$ cat src/rtl/sequenciador_ordena_if.sv
// Word stream bundle for the sorter: input side and output side.
// slave = sorter view, master = source/sink view.
interface sequenciador_ordena_if #(
  parameter int WIDTH = 9
);
  logic             in_valid;
  logic             in_ready;
  logic [WIDTH-1:0] in_data;
  logic             out_valid;
  logic             out_ready;
  logic [WIDTH-1:0] out_data;

  modport slave (
    input  in_valid,
    input  in_data,
    input  out_ready,
    output in_ready,
    output out_valid,
    output out_data
  );

  modport master (
    output in_valid,
    output in_data,
    output out_ready,
    input  in_ready,
    input  out_valid,
    input  out_data
  );
endinterface

$ cat src/rtl/sequenciador_ordena.sv
// Block bubble sorter driving an external compare/swap unit.
// Optional EARLY_EXIT_EN: leave SORT after a pass with no swaps.
module sequenciador_ordena #(
  parameter  int WIDTH = 9,
  parameter  int N     = 8,
  localparam int SW    = $clog2(N*(N-1)/2+1),
  localparam int IW    = $clog2(N)
) (
  input  logic              clk,
  input  logic              rst_n,
  sequenciador_ordena_if.slave bus,
  output logic              cs_ena,
  output logic [WIDTH-1:0]  cs_a,
  output logic [WIDTH-1:0]  cs_b,
  input  logic [WIDTH-1:0]  cs_lo,
  input  logic [WIDTH-1:0]  cs_hi,
  output logic              busy,
  output logic              done,
  output logic [SW-1:0]     swap_count
);

  typedef enum logic [1:0] {
    LOAD,
    SORT,
    DRAIN
  } state_t;

  state_t           state;
  logic [WIDTH-1:0] bank [N];
  logic [IW-1:0]    wr_ptr;
  logic [IW-1:0]    rd_ptr;
  logic [IW-1:0]    i;
  logic [IW-1:0]    pass;
  logic [IW-1:0]    i_nx;
  logic [IW-1:0]    i_last;
  logic             swapped;
  logic             pass_end;
  logic             last_pass;
`ifdef EARLY_EXIT_EN
  logic             pass_swap;
`endif

  assign i_nx      = i + IW'(1);
  assign i_last    = IW'(N-2) - pass;
  assign pass_end  = (i == i_last);
  assign last_pass = (pass == IW'(N-2));
  assign swapped   = (cs_lo != cs_a);

  assign cs_ena        = (state == SORT);
  assign cs_a          = cs_ena ? bank[i] : '0;
  assign cs_b          = cs_ena ? bank[i_nx] : '0;
  assign bus.in_ready  = (state == LOAD);
  assign bus.out_valid = (state == DRAIN);
  assign bus.out_data  = bus.out_valid ? bank[rd_ptr] : '0;
  assign busy          = (state != LOAD);

  always_ff @(posedge clk or negedge rst_n) begin
    if (!rst_n) begin
      state      <= LOAD;
      wr_ptr     <= '0;
      rd_ptr     <= '0;
      i          <= '0;
      pass       <= '0;
      done       <= 1'b0;
      swap_count <= '0;
`ifdef EARLY_EXIT_EN
      pass_swap  <= 1'b0;
`endif
      for (int k = 0; k < N; k++) begin
        bank[k] <= '0;
      end
    end else begin
      done <= 1'b0;
      unique case (1'b1)
        (state == LOAD): begin
          if (bus.in_valid) begin
            bank[wr_ptr] <= bus.in_data;
            if (wr_ptr == IW'(N-1)) begin
              wr_ptr     <= '0;
              pass       <= '0;
              i          <= '0;
              swap_count <= '0;
`ifdef EARLY_EXIT_EN
              pass_swap  <= 1'b0;
`endif
              state      <= SORT;
            end else begin
              wr_ptr <= wr_ptr + IW'(1);
            end
          end
        end
        (state == SORT): begin
          bank[i]    <= cs_lo;
          bank[i_nx] <= cs_hi;
          if (swapped) begin
            swap_count <= swap_count + SW'(1);
          end
          if (pass_end) begin
            i    <= '0;
            pass <= pass + IW'(1);
`ifdef EARLY_EXIT_EN
            pass_swap <= 1'b0;
            if (last_pass || !(pass_swap || swapped)) begin
              state <= DRAIN;
            end
`else
            if (last_pass) begin
              state <= DRAIN;
            end
`endif
          end else begin
            i <= i_nx;
`ifdef EARLY_EXIT_EN
            pass_swap <= pass_swap | swapped;
`endif
          end
        end
        (state == DRAIN): begin
          if (bus.out_ready) begin
            if (rd_ptr == IW'(N-1)) begin
              rd_ptr <= '0;
              done   <= 1'b1;
              state  <= LOAD;
            end else begin
              rd_ptr <= rd_ptr + IW'(1);
            end
          end
        end
        default: begin
          state <= LOAD;
        end
      endcase
    end
  end

endmodule
$ cat src/flat_wrapper.sv
// flat-port wrapper written by rule: the top's interface ports become plain ports
module sequenciador_ordena_flat 
#(
  parameter  int WIDTH = 9,
  parameter  int N     = 8,
  localparam int SW    = $clog2(N*(N-1)/2+1),
  localparam int IW    = $clog2(N)
)
  (clk, rst_n, cs_ena, cs_a, cs_b, cs_lo, cs_hi, busy, done, swap_count, bus_in_valid, bus_in_data, bus_out_ready, bus_in_ready, bus_out_valid, bus_out_data);
  sequenciador_ordena_if #(.WIDTH(WIDTH)) bus_i ();
  input  logic clk;
  input  logic rst_n;
  output logic cs_ena;
  output logic [WIDTH-1:0] cs_a;
  output logic [WIDTH-1:0] cs_b;
  input  logic [WIDTH-1:0] cs_lo;
  input  logic [WIDTH-1:0] cs_hi;
  output logic busy;
  output logic done;
  output logic [SW-1:0] swap_count;
  input wire logic [$bits(bus_i.in_valid)-1:0] bus_in_valid;
  input wire logic [$bits(bus_i.in_data)-1:0] bus_in_data;
  input wire logic [$bits(bus_i.out_ready)-1:0] bus_out_ready;
  output wire logic [$bits(bus_i.in_ready)-1:0] bus_in_ready;
  output wire logic [$bits(bus_i.out_valid)-1:0] bus_out_valid;
  output wire logic [$bits(bus_i.out_data)-1:0] bus_out_data;
  assign bus_i.in_valid = bus_in_valid;
  assign bus_i.in_data = bus_in_data;
  assign bus_i.out_ready = bus_out_ready;
  assign bus_in_ready = bus_i.in_ready;
  assign bus_out_valid = bus_i.out_valid;
  assign bus_out_data = bus_i.out_data;
  sequenciador_ordena #(.WIDTH(WIDTH), .N(N)) u_core (.clk(clk), .rst_n(rst_n), .bus(bus_i), .cs_ena(cs_ena), .cs_a(cs_a), .cs_b(cs_b), .cs_lo(cs_lo), .cs_hi(cs_hi), .busy(busy), .done(done), .swap_count(swap_count));
endmodule
$ cat config.mk
export PLATFORM = ihp-sg13g2
export DESIGN_NAME = sequenciador_ordena_flat
export DESIGN_NICKNAME = d
export VERILOG_FILES = /design/src/rtl/sequenciador_ordena_if.sv /design/src/rtl/sequenciador_ordena.sv /design/src/flat_wrapper.sv
export SDC_FILE = /design/constraint.sdc
export NUM_CORES = 1
export LEC_CHECK = 0
export ABC_AREA = 1
export BUFFER_PORTS_ARGS = -buffer_cell sg13g2_buf_2
export CAP_MARGIN = 25
export CORE_AREA = 18 18 171 174
export CTS_CLUSTER_DIAMETER = 60
export DETAILED_ROUTE_END_ITERATION = 10
export DIE_AREA = 0 0 189 192
export GPL_TIMING_DRIVEN = 0
export PLACE_DENSITY = 0.86
export SLEW_MARGIN = 20
export SYNTH_ARGS = -nofsm -noshare
export SYNTH_HDL_FRONTEND = slang
export SYNTH_SLANG_ARGS = --single-unit
$ cat constraint.sdc
create_clock -name clk -period 1.9 [get_ports clk]
set_input_delay 0 -clock clk [delete_from_list [all_inputs] [get_ports clk]]
set_output_delay 0 -clock clk [all_outputs]
set_load 0.005 [all_outputs]
=== Word level (Yosys, flattened, before mapping) ===
Cells that the tools add are included.

* Flip-flop bits (word level): 92
* Output and inout port bits: 37

* Add/sub/neg operators: 6
* Magnitude comparators: 7
* Equality and inequality tests: 14
* Muxes and demuxes: 45
* Bitwise gates (word level): 4
* Reduce and logical (&&, ||, !) cells: 13

{| class="wikitable"
|+ Operators with widths
! kind !! number
|-
| bitwise mux 72 bit || 3
|-
| case mux 72 bit (2 select lines) || 1
|-
| 2-to-1 mux 9 bit || 12
|-
| binary-select mux 9 bit (select 3 bit) || 3
|-
| demux 9 bit (select 3 bit) || 3
|-
| 2-to-1 mux 72 bit || 1
|-
| 2-to-1 mux 3 bit || 6
|-
| greater-or-equal comparator 4 bit, second input constant || 4
|-
| NOT 3 -> 4 bit || 4
|-
| 2-to-1 mux 5 bit || 3
|-
| adder 3 x 1 -> 3 bit, second input constant || 4
|-
| less-than comparator 4 x 1 -> 1 bit, second input constant || 3
|-
| 2-to-1 mux 2 bit || 6
|-
| != test 2 bit, second input constant || 6
|-
| case mux 3 bit (2 select lines) || 2
|-
| case mux 5 bit (2 select lines) || 1
|-
| == test 3 bit, second input constant || 3
|-
| != test 9 bit || 1
|-
| AND reduction 4 bit || 2
|-
| case mux 2 bit (3 select lines) || 1
|-
| AND reduction 2 bit || 3
|-
| AND reduction 6 bit || 1
|-
| adder 5 x 1 -> 5 bit, second input constant || 1
|-
| nonzero test 2 bit || 2
|-
| 9 further kinds || 13
|}

=== Logic depth before layout (Yosys ltp) ===
Gate-level depths: netlist of the first run.

* Depth in word-level cells: 8
* Gate-level depth with buffers: 18

=== Worst setup path before layout of the first run ===
Ideal clock, no wire load.

* Path kind: register to register
* From: register u_core.i[1]
* To: register u_core.swap_count[0]
* Library setup time: 0.118 ns
* Arrival: 1.218 ns
* Data required time: 1.782 ns
* Path slack: 0.564 ns
* Stages on the path, launching flop included: 17
* Path through: dfrbpq_1 buf_16 nor2_2 nand2_2 inv_4 buf_16 nand2_2 nand2_2 nor2_2 nand2_2 nand2_2 xnor2_1 nor3_2 nand2_2 nand2_2 nand2_1 nand2_1

* Longest elaborated chain between the ends: 8

{| class="wikitable"
|+ Ends and longest elaborated chain
! what !! RTL line !! source
|-
| start: declaration || sequenciador_ordena.sv:32 || <nowiki>logic [IW-1:0] i;</nowiki>
|-
| start signal: assignment || sequenciador_ordena.sv:112 || <nowiki>i <= i_nx;</nowiki>
|-
| NOT 3 -> 4 bit (implied by the code) || sequenciador_ordena.sv:50 || <nowiki>assign cs_a = cs_ena ? bank[i] : '0;</nowiki>
|-
| binary-select mux 9 bit (select 3 bit) || sequenciador_ordena.sv:50 ||
|-
| 2-to-1 mux 9 bit (implied by the code) (2 in series) || sequenciador_ordena.sv:50 ||
|-
| 2-to-1 mux 9 bit || sequenciador_ordena.sv:50 ||
|-
| != test 9 bit || sequenciador_ordena.sv:47 || <nowiki>assign swapped = (cs_lo != cs_a);</nowiki>
|-
| != test 2 bit (no source line) || - ||
|-
| AND reduction 4 bit (no source line) || - ||
|-
| end signal: assignment || sequenciador_ordena.sv:96 || <nowiki>swap_count <= swap_count + SW'(1);</nowiki>
|-
| end: declaration || sequenciador_ordena.sv:19 || <nowiki>output logic [SW-1:0] swap_count</nowiki>
|}

Every way passes these cells. The select of a mux whose other input is x is not followed.
A chain may end at the register's enable or synchronous reset.

=== Worst setup path after layout of the first run ===
* From: register u_core.i[1]
* To: register u_core.bank[16] (netlist name)

* Longest elaborated chain between the ends: 8
* Elaborated cells between the ends (all ways): 16

{| class="wikitable"
|+ Ends and longest elaborated chain
! what !! RTL line !! source
|-
| adder 3 x 1 -> 3 bit / NOT 3 -> 4 bit (equally long branches) || sequenciador_ordena.sv:43, sequenciador_ordena.sv:93 ||
|-
| NOT 3 -> 4 bit (implied by the code) (tied with other cells) || sequenciador_ordena.sv:94 || <nowiki>bank[i_nx] <= cs_hi;</nowiki>
|-
| greater-or-equal comparator 4 bit (implied by the code) (tied with other cells) || sequenciador_ordena.sv:94 ||
|-
| logical AND 1 bit (implied by the code) / 2-to-1 mux 9 bit (equally long branches) || sequenciador_ordena.sv:94, sequenciador_ordena.sv:93 ||
|-
| 2-to-1 mux 9 bit (implied by the code) / demux 9 bit (select 3 bit) (equally long branches) || sequenciador_ordena.sv:94, sequenciador_ordena.sv:93 ||
|-
| demux 9 bit (select 3 bit) / bitwise mux 72 bit (equally long branches) || sequenciador_ordena.sv:94, sequenciador_ordena.sv:93 ||
|-
| bitwise mux 72 bit * || sequenciador_ordena.sv:94 ||
|-
| case mux 72 bit (2 select lines) * || sequenciador_ordena.sv:74 || <nowiki>unique case (1'b1)</nowiki>
|-
| end signal: indexed assignment || sequenciador_ordena.sv:77 || <nowiki>bank[wr_ptr] <= bus.in_data;</nowiki>
|-
| end signal: indexed assignment || sequenciador_ordena.sv:93 || <nowiki>bank[i] <= cs_lo;</nowiki>
|-
| end signal: indexed assignment || sequenciador_ordena.sv:94 ||
|-
| end: declaration || sequenciador_ordena.sv:29 || <nowiki>logic [WIDTH-1:0] bank [N];</nowiki>
|}

Mark *: on every way between the ends. The rest lies on a longest branch, timed or not.

==> flow_summary.json, run 1 <==
{
  "power_switching_uw": 4210,
  "place_area_um2": 14900,
  "drv_fanout": 1,
  "netlist-cell-type-count": 32,
  "fin_total_pwr_uw": 10900,
  "clkLatencyLatePin_ns": 0.30,
  "place_congestion": 0.595,
  "wl_per_cell_um": 33.3,
  "status": "finished with violations",
  "grt_pass1_wl_um": 63700,
  "dp_slack_ns": -0.469,
  "cp-end-kind": "register",
  "multi_input_area_um2": 7450,
  "synth_warnings": 1,
  "dr.first_iter.drc_count": 1390,
  "ys_ff_latch": 92,
  "antenna_found_initial": 0,
  "cts_buffers": 17,
  "drtPass1Iterations": 5,
  "required_ns": 2.07,
  "p_per_area_nw_per_um2": 678,
  "die_w_um": 189,
  "setup_viol": 0,
  "start_kind": "register",
  "h-tree-depth": 4,
  "comb_power_share_pct": 45.7,
  "clk_pin_slew_worst_paths_ns": 0.03,
  "ant_nets": 0,
  "period_share_pct": 96.6,
  "cts_tree": "done",
  "p_sw_share_pct": 38.7,
  "viasPerCell": 7.28,
  "root_buffer": "buf_8",
  "synth_top_area_share_pct": 32.9,
  "clock_path_buffers": 2,
  "skew_ns": 0.00762,
  "p_clk_share_pct": 17.3,
  "final_hold_viol_count": 0,
  "totalWireLength_um": 43800,
  "cts.sinks": 92,
  "grt_max_degree": 17,
  "crit_fanout": 8,
  "cap_viol_max_count": 0,
  "crit_arrival_ns": 2.00,
  "synth_cells": 1128,
  "slew_headroom_pct": 86.5,
  "track_usage_pct": 15.9,
  "port_buffers": 49,
  "drc": 0,
  "rows": 41,
  "synthTopCellsByArea": "dfrbpq_1 (33%), nand2_1 (9.7%), o21ai_1 (9.5%)",
  "layout_setup_ws_ns": 0.0647,
  "hold_ws_ns": 0.0431,
  "syn_nets": 1159,
  "grt_pass1_vias": 8684,
  "netlist_area_um2": 13700,
  "fillers": 1189,
  "vdd_drop_max_v": 0.0107,
  "dp_hpwl_um": 34800,
  "vias": 9577,
  "crit_type": "reg2reg",
  "antennaDiodeCount": 0,
  "violations": "max-fanout violations",
  "taps": 0,
  "core_um2": 23700,
  "p_int_uw": 6670,
  "grt_overflow_total": 0,
  "yosysTopAreaCell": "dfrbpq_1",
  "slew_violations": 0,
  "initial_utilization_pct": 57.9,
  "io_pins": 68,
  "die_y_um": 192,
  "die_area_um2": 36300,
  "drive_gt1_share_pct": 15.4,
  "worst_slew_pin_slew_ns": 0.338,
  "fin_area_um2": 16100,
  "seqPwrFrac_pct": 37.0,
  "period_minus_slack_ns": 1.84,
  "fin_nets": 1345,
  "hold_class": "in2reg",
  "avgSynthCellArea_um2": 12.1,
  "syn_to_final_growth_pct": 17.1,
  "rsz0062_at_grt": "yes",
  "leakage_uw": 0.578,
  "seqCellArea_um2": 4510,
  "ys_seq_area_share_pct": 32.9,
  "synthFlopType": "dfrbpq_1",
  "clock.fmax_ghz": 0.545
}
area by class of cell:
| class | count | area share [%] |
|---|---|---|
| Timing Repair Buffer | 168 | 9.54 |
| Inverter | 106 | 3.88 |
| Sequential cell | 92 | 28.1 |
| Clock buffer | 17 | 4.67 |
| Multi-Input combinational cell | 822 | 46.4 |
| Clock inverter | 4 | 0.136 |
| Buffer | 107 | 7.29 |
cells in the mapped netlist (19+ instances only):
library cell    n
inv_1         101
a221oi_1       21
nand3_1        57
buf_2          24
nand2_1       184
dfrbpq_1       92
a21oi_1        73
nand2_2        19
nor2_1        140
a22oi_1       104
buf_1          61
o21ai_1       143
metrics by stage:
stage	instances	TNS [ns]	util [%]
global placement	1177	0	59.8
finish	1316	0	67.9
detailed placement	1286	-24.07	63.2
floorplan	1128	0	-
CTS	1309	0	67.1
global route	1316	-0.0349	67.9
cells by family (layout without fill, tap and decap cells):
family,count (synthesis),count (layout),synth area share [%]
simple gates,460,460,27.1
compound gates,344,344,25.1
buf+inv,214,402,12.9
flops,92,92,32.9
xor+xnor,10,10,1.06
mux,8,8,1.06
power by group through the flow:
stage / registers, uW / clock network [uW] / logic (uW)
detailed placement: 4020 / 0 / 4520
CTS: 4000 / 1890 / 4650
finish: 4030 / 1880 / 4970
floorplan: 3800 / 0 / 3020
global placement: 4020 / 0 / 4110
global route: 4060 / 1960 / 5300
worst max-delay path, cell delays in order (launching register included):
cell and delay [ns]:
dfrbpq_1 0.21, buf_16 0.10, nand2_2 0.08, nor2_2 0.10
buf_4 0.12, buf_2 0.13, nor2_1 0.09, a221oi_1 0.16
buf_2 0.13, buf_2 0.13, buf_2 0.13, buf_4 0.14
o21ai_1 0.11, o21ai_1 0.06
metal layers:
| layer | GRT usage (%) | routed length, um |
|---|---|---|
| Metal5 | 0.0767 | 832 |
| Metal4 | 3.10 | 7060 |
| Metal3 | 25.4 | 19400 |
| Metal2 | 37.0 | 16500 |
placed cells by master, fill, tap and decap left out, types with 2 or more instances in the layout:
master	n
inv_4	3
nand3_1	57
buf_2	94
a21oi_1	73
nor3_1	11
buf_8	17
a21o_1	2
dfrbpq_1	90
and2_1	2
buf_16	18
nor3_2	4
nand2b_1	11
inv_1	103
nand3b_1	2
mux2_1	8
nand2_1	184
nor2_1	139
a22oi_1	104
nor2b_1	7
o21ai_1	143
nand2_2	19
dfrbpq_2	2
buf_1	136
xor2_1	2
inv_2	2
buf_4	26
a221oi_1	21
and3_1	9
xnor2_1	8
inv_8	2
nor2_2	14
worst paths after layout:
path,start,to,slack [ns],cells after the start
max in group asynchronous,rst_n,u_core.state[1],1.25,4
min in group asynchronous,rst_n,u_core.bank[50],0.18,2
hold reg to reg,u_core.swap_count[3],u_core.swap_count[3],0.32,2
hold / removal,bus_in_valid,u_core.wr_ptr[0],0.04,4
setup reg to reg,u_core.i[1],u_core.bank[16],0.06,13
setup / recovery,u_core.i[1],u_core.bank[16],0.06,13
flip-flops by register name, summed over array words and instances, names as in the netlist:
name               count
u_core.swap_count      5
u_core.done            1
u_core.wr_ptr          3
u_core.i               3
u_core.bank           72
u_core.rd_ptr          3
u_core.pass            3
u_core.state           2
what timing repair did:
action	CTS	global route
hold endpoints to repair	3	0
cloned	0	0
setup buffers	2	7
endpoints found under the setup margin	85	66
hold buffers	1	0
gates resized for setup	40	36
pin swaps	2	5
(Power assumes the default switching activity.)
==> run 2: changes to the inputs <==
==> constraint.sdc (replaced) <==
create_clock -name clk -period 2.08 [get_ports clk]
set_input_delay 0 -clock clk [delete_from_list [all_inputs] [get_ports clk]]
set_output_delay 0 -clock clk [all_outputs]
set_load 0.005 [all_outputs]
==> run 2 against run 1 <==
Effect of this change:
- the run still ends with max-fanout violations unresolved
- die area unchanged
- register-to-register slack better by 0.03 ns
- hold slack better by 0.016 ns
- routed wire length down 0.40%
- critical path type unchanged
- largest cell class unchanged
- flip-flop and latch count unchanged
- clock skew about the same
- final area down 1.2%
- clock power down 9%
- final cell count down 0.38%
- combinational power down 11%
- via count down 1.3%
==> flow_summary.json, run 2 (synthesized netlist as in run 1, its figures left out) <==
{
  "clkLatencyLatePin_ns": 0.30,
  "totalWireLength_um": 43600,
  "min_to": "u_core.wr_ptr[0]",
  "track_usage_pct": 15.9,
  "setup_viol": 0,
  "grtUsagemetal2_pct": 36.9,
  "io_pins": 68,
  "crit_type": "reg2reg",
  "finalCoreUtilization_pct": 67.1,
  "required_ns": 2.25,
  "core_um2": 23700,
  "top_usage_layer": "Metal2",
  "die_y_um": 192,
  "violations": "max-fanout violations",
  "clk_pin_slew_worst_paths_ns": 0.03,
  "drtPass1Iterations": 5,
  "wl_per_cell_um": 33.2,
  "largest_reg_flops": 72,
  "p_per_area_nw_per_um2": 617,
  "final_hold_viol_count": 0,
  "clock_path_buffers": 2,
  "grt_overflow_total": 0,
  "ant_nets": 0,
  "period_minus_slack_ns": 1.98,
  "cp-end-kind": "register",
  "rows": 41,
  "placedCellCount": 1286,
  "hold_ws_ns": 0.0590,
  "rrSetupSlack_ns": 0.1,
  "syn_to_final_growth_pct": 15.7,
  "layout.cells.non_filler": 1311,
  "leakage_uw": 0.583,
  "die_w_um": 189,
  "dp_hpwl_um": 34800,
  "cts_buffers": 17,
  "place_congestion": 0.595,
  "antennaDiodeCount": 0,
  "cap_viol_max_count": 0,
  "status": "finished with violations",
  "root_buffer": "buf_8",
  "timing.rr.start": "u_core.i[2]",
  "hold_class": "in2reg",
  "crit_fanout": 8,
  "drv_fanout": 1,
  "fin_nets": 1340,
  "clock.fmax_ghz": 0.504,
  "cts_tree": "done",
  "start_kind": "register",
  "regMostFlops": "u_core.bank",
  "viasPerCell": 7.21,
  "grt_max_degree": 17,
  "layout_setup_ws_ns": 0.0950,
  "h-tree-depth": 4,
  "slew_violations": 0,
  "reg2reg_to": "u_core.bank[34]",
  "port_buffers": 49,
  "dp_slack_ns": -0.289,
  "slew_headroom_pct": 86.0,
  "final_cell_mix": "nand2_1 (184), buf_1 (149), o21ai_1 (143)",
  "hold_start": "bus_in_valid",
  "grt_pass1_vias": 8663,
  "grtUsagemetal4_pct": 3.20,
  "rsz0062_at_grt": "no",
  "antenna_found_initial": 0,
  "period_share_pct": 95.4,
  "vias": 9452,
  "crit_arrival_ns": 2.15,
  "grtUsagemetal3_pct": 25.3,
  "skew_ns": 0.00797,
  "grt_pass1_wl_um": 63600,
  "worst_slew_pin_slew_ns": 0.352,
  "vdd_drop_max_v": 0.00994,
  "taps": 0,
  "biggestRegsByFlops": "u_core.bank (72), u_core.swap_count (5)",
  "cts.sinks": 92,
  "drc": 0,
  "final_common_cell": "nand2_1",
  "initial_utilization_pct": 57.9,
  "die_area_um2": 36300,
  "drive_gt1_share_pct": 13.8,
  "reg2regPathDepth": 15,
  "min_path_cells": 4,
  "dr.first_iter.drc_count": 1303
}
-- run 2: stage by stage --
stage               setup TNS [ns]  instance area (um^2)  total power (uW)
floorplan                        0                 13700              6230
global placement                 0                 14100              7430
detailed placement           -9.77                 14900              7800
CTS                              0                 15800              9570
global route                     0                 15900             10200
finish                           0                 15900              9790
-- run 2: timing repair --
action | 4_1_cts | 5_1_grt
endpoints found under the hold margin | 3 | 0
gates cloned | 0 | 0
hold buffers | 1 | 0
resized for setup | 21 | 15
endpoints found under the setup margin | 68 | 52
setup buffers | 1 | 2
pin swaps | 1 | 1
-- run 2: cell type report --
class | instances | area (um^2)
timing repair buffer | 162 | 1360
multi-input combinational | 822 | 7440
clock inverter | 4 | 21.8
fill | 1210 | 7790
clock buffer | 17 | 749
buffer | 108 | 1160
sequential | 92 | 4510
inverter | 106 | 621
-- run 2: worst max-delay path by stage --
stage / end / start / slack, ns
final: u_core.bank[34] / u_core.i[2] / 0.1
after global routing: cs_b[6] / u_core.state[0] / 0.006
after CTS: cs_b[6] / u_core.state[0] / 0.000008
after detailed placement: u_core.bank[50] / u_core.state[0] / -0.29
after global placement: u_core.swap_count[2] / u_core.i[1] / 0.51
after floorplan: u_core.swap_count[0] / u_core.i[1] / 0.74
-- run 2: report_power, final --
part | switching [uW] | total (uW) | internal, uW
Sequential | 433 | 3680 | 3250
Clock | 559 | 1720 | 1160
Combinational | 2820 | 4400 | 1580
-- run 2: metal layers --
layer,share of wire (%),wire length (um)
Metal5,1.8,776
Metal4,16,6970
Metal3,45,19400
Metal2,38,16400
-- run 2: critical path, cell delays in order, from the launching register on --
cell and delay [ns]:
dfrbpq_1 0.18, buf_8 0.09, buf_8 0.07, buf_2 0.14, nor2_2 0.10, buf_8 0.09, buf_2 0.12, buf_2 0.12
nor2_1 0.06, a221oi_1 0.13, buf_2 0.11, buf_1 0.17, buf_2 0.16, buf_2 0.17, o21ai_1 0.11, o21ai_1 0.05
==> run 3: changes to the inputs <==
==> constraint.sdc (replaced) <==
create_clock -name clk -period 2.3 [get_ports clk]
set_input_delay 0 -clock clk [delete_from_list [all_inputs] [get_ports clk]]
set_output_delay 0 -clock clk [all_outputs]
set_load 0.005 [all_outputs]
==> run 3 against run 2 <==
Effect of this change:
- the run still ends with max-fanout violations unresolved
- routed wire length decreased by 0.48%
- die area unchanged
- final area decreased by 0.41%
- first-iteration DRC count increased by 5.6%
- largest cell class unchanged
- highest routed layer unchanged
- critical path depth decreased by 1
- maximum frequency decreased by 11%
- flip-flop and latch count unchanged
- largest power group unchanged
==> flow_summary.json, run 3 (synthesized netlist as in run 1, its figures left out) <==
{
  "h-tree-depth": 4,
  "vias": 9496,
  "final_common_cell": "nand2_1",
  "syn_to_final_growth_pct": 15.3,
  "place_congestion": 0.595,
  "hold_class": "in2reg",
  "die_w_um": 189,
  "top_usage_layer": "Metal2",
  "totalWireLength_um": 43400,
  "wl_per_cell_um": 33.1,
  "io_pins": 68,
  "grtUsagemetal4_pct": 3.20,
  "hold_ws_ns": 0.0547,
  "slew_headroom_pct": 86.2,
  "status": "finished with violations",
  "cts_buffers": 17,
  "die_y_um": 192,
  "clock.fmax_ghz": 0.450,
  "crit_type": "reg2reg",
  "rrSetupSlack_ns": 0.08,
  "leakage_uw": 0.586,
  "violations": "max-fanout violations",
  "ant_nets": 0,
  "p_per_area_nw_per_um2": 558,
  "clkLatencyLatePin_ns": 0.30,
  "grtUsagemetal3_pct": 25.3,
  "layout.cells.non_filler": 1312,
  "drc": 0,
  "fillers": 1211,
  "period_minus_slack_ns": 2.22,
  "cts_tree": "done",
  "cts.sinks": 92,
  "rows": 41,
  "grt_pass1_wl_um": 63400,
  "largest_reg_flops": 72,
  "grt_overflow_total": 0,
  "cp_cell_sequence": "buf_8 > inv_4 > buf_1 > nor2_2 > buf_4 > buf_1 > nor2_1 > a221oi_1 > buf_2 > buf_1 > buf_2 > buf_2 > o21ai_1 > o21ai_1",
  "seqCellArea_um2": 4510,
  "core_um2": 23700,
  "crit_family": "buffers and inverters",
  "period_share_pct": 96.7,
  "root_buffer": "buf_8",
  "required_ns": 2.47,
  "initial_utilization_pct": 57.9,
  "drv_fanout": 1,
  "biggestRegsByFlops": "u_core.bank (72), u_core.swap_count (5)",
  "drive_gt1_share_pct": 12.8,
  "grtUsagemetal2_pct": 36.7,
  "regMostFlops": "u_core.bank",
  "worst_slew_pin_slew_ns": 0.345,
  "grt_pass1_vias": 8660,
  "clock_path_buffers": 2,
  "fin_total_pwr_uw": 8810,
  "cap_viol_max_count": 0,
  "final_cell_mix": "nand2_1 (184), buf_1 (163), o21ai_1 (143)",
  "port_buffers": 49,
  "track_usage_pct": 15.9,
  "antenna_found_initial": 0,
  "setup_viol": 0,
  "crit_arrival_ns": 2.39,
  "placedCellCount": 1286,
  "die_area_um2": 36300,
  "grt_max_degree": 17,
  "dr.first_iter.drc_count": 1376,
  "dp_hpwl_um": 34800,
  "antennaDiodeCount": 0,
  "skew_ns": 0.00761,
  "critical_path.max_stage_delay_ns": 0.19,
  "rsz0062_at_grt": "no",
  "start_kind": "register",
  "viasPerCell": 7.24,
  "crit_slowest_cell": "dfrbpq_1",
  "fin_nets": 1341,
  "cp-end-kind": "register",
  "vdd_drop_max_v": 0.0147,
  "crit_fanout": 8,
  "taps": 0,
  "clk_pin_slew_worst_paths_ns": 0.03,
  "drtPass1Iterations": 5,
  "final_hold_viol_count": 0,
  "cp_num_buf_inv": 9,
  "slew_violations": 0,
  "multi_input_area_um2": 7440
}
==> run 3: cell count changes in the layout (fill, tap and decap cells not counted), sizes merged <==
cell,previous run,this run
buf,286,287
==> run 3: tightest hold or removal path: stages <==
cell and delay (ns):
buf_2 0.06, inv_1 0.05, nor2_1 0.13, xnor2_1 0.08
==> run 3: final cells by class <==
cell class | instances | area share [%]
multi-input combinational | 822 | 47.1
sequential | 92 | 28.5
timing repair buffer | 163 | 8.30
inverter | 106 | 3.91
clock buffer | 17 | 4.74
buffer | 108 | 7.29
clock inverter | 4 | 0.138
==> run 3: per-stage QoR <==
step | TNS [ns] | utilization, % | setup WS, ns | cell area [um^2]
global route | 0 | 66.8 | 0.00820 | 15800
CTS | 0 | 66.5 | 0.0109 | 15700
global placement | 0 | 59.8 | 0.726 | 14100
finish | 0 | 66.8 | 0.0759 | 15800
floorplan | 0 | - | 0.964 | 13700
detailed placement | -0.671 | 63.2 | -0.0695 | 14900
==> run 3: final timing paths <==
path	start	end	depth (start not counted)
worst max-delay path	u_core.i[2]	u_core.bank[16]	14
worst max register to register	u_core.i[2]	u_core.bank[16]	14
max in group asynchronous	rst_n	u_core.state[1]	4
worst min-delay path	bus_in_valid	u_core.wr_ptr[0]	4
min in group asynchronous	rst_n	u_core.bank[50]	2
worst min register to register	u_core.swap_count[3]	u_core.swap_count[3]	2
==> run 3: timing repair <==
action,CTS,global route
gates cloned,0,0
pin swaps,0,1
hold endpoints to repair,3,0
endpoints found under the setup margin,31,36
resized for setup,6,10
hold buffers,1,0
setup buffers,0,4
==> run 3: per-layer routing <==
layer,part of all wire [%],wire length (um),vias to the layer above
Metal1,-,-,4251
Metal2,37,16300,4191
Metal3,45,19400,967
Metal4,16,7080,87
Metal5,1.6,692,-
==> run 3: where the power goes <==
part | total [uW] | switching, uW | internal, uW
sequential | 3330 | 393 | 2940
clock | 1560 | 511 | 1050
combinational | 3920 | 2540 | 1390
total | 8810 | 3440 | 5370
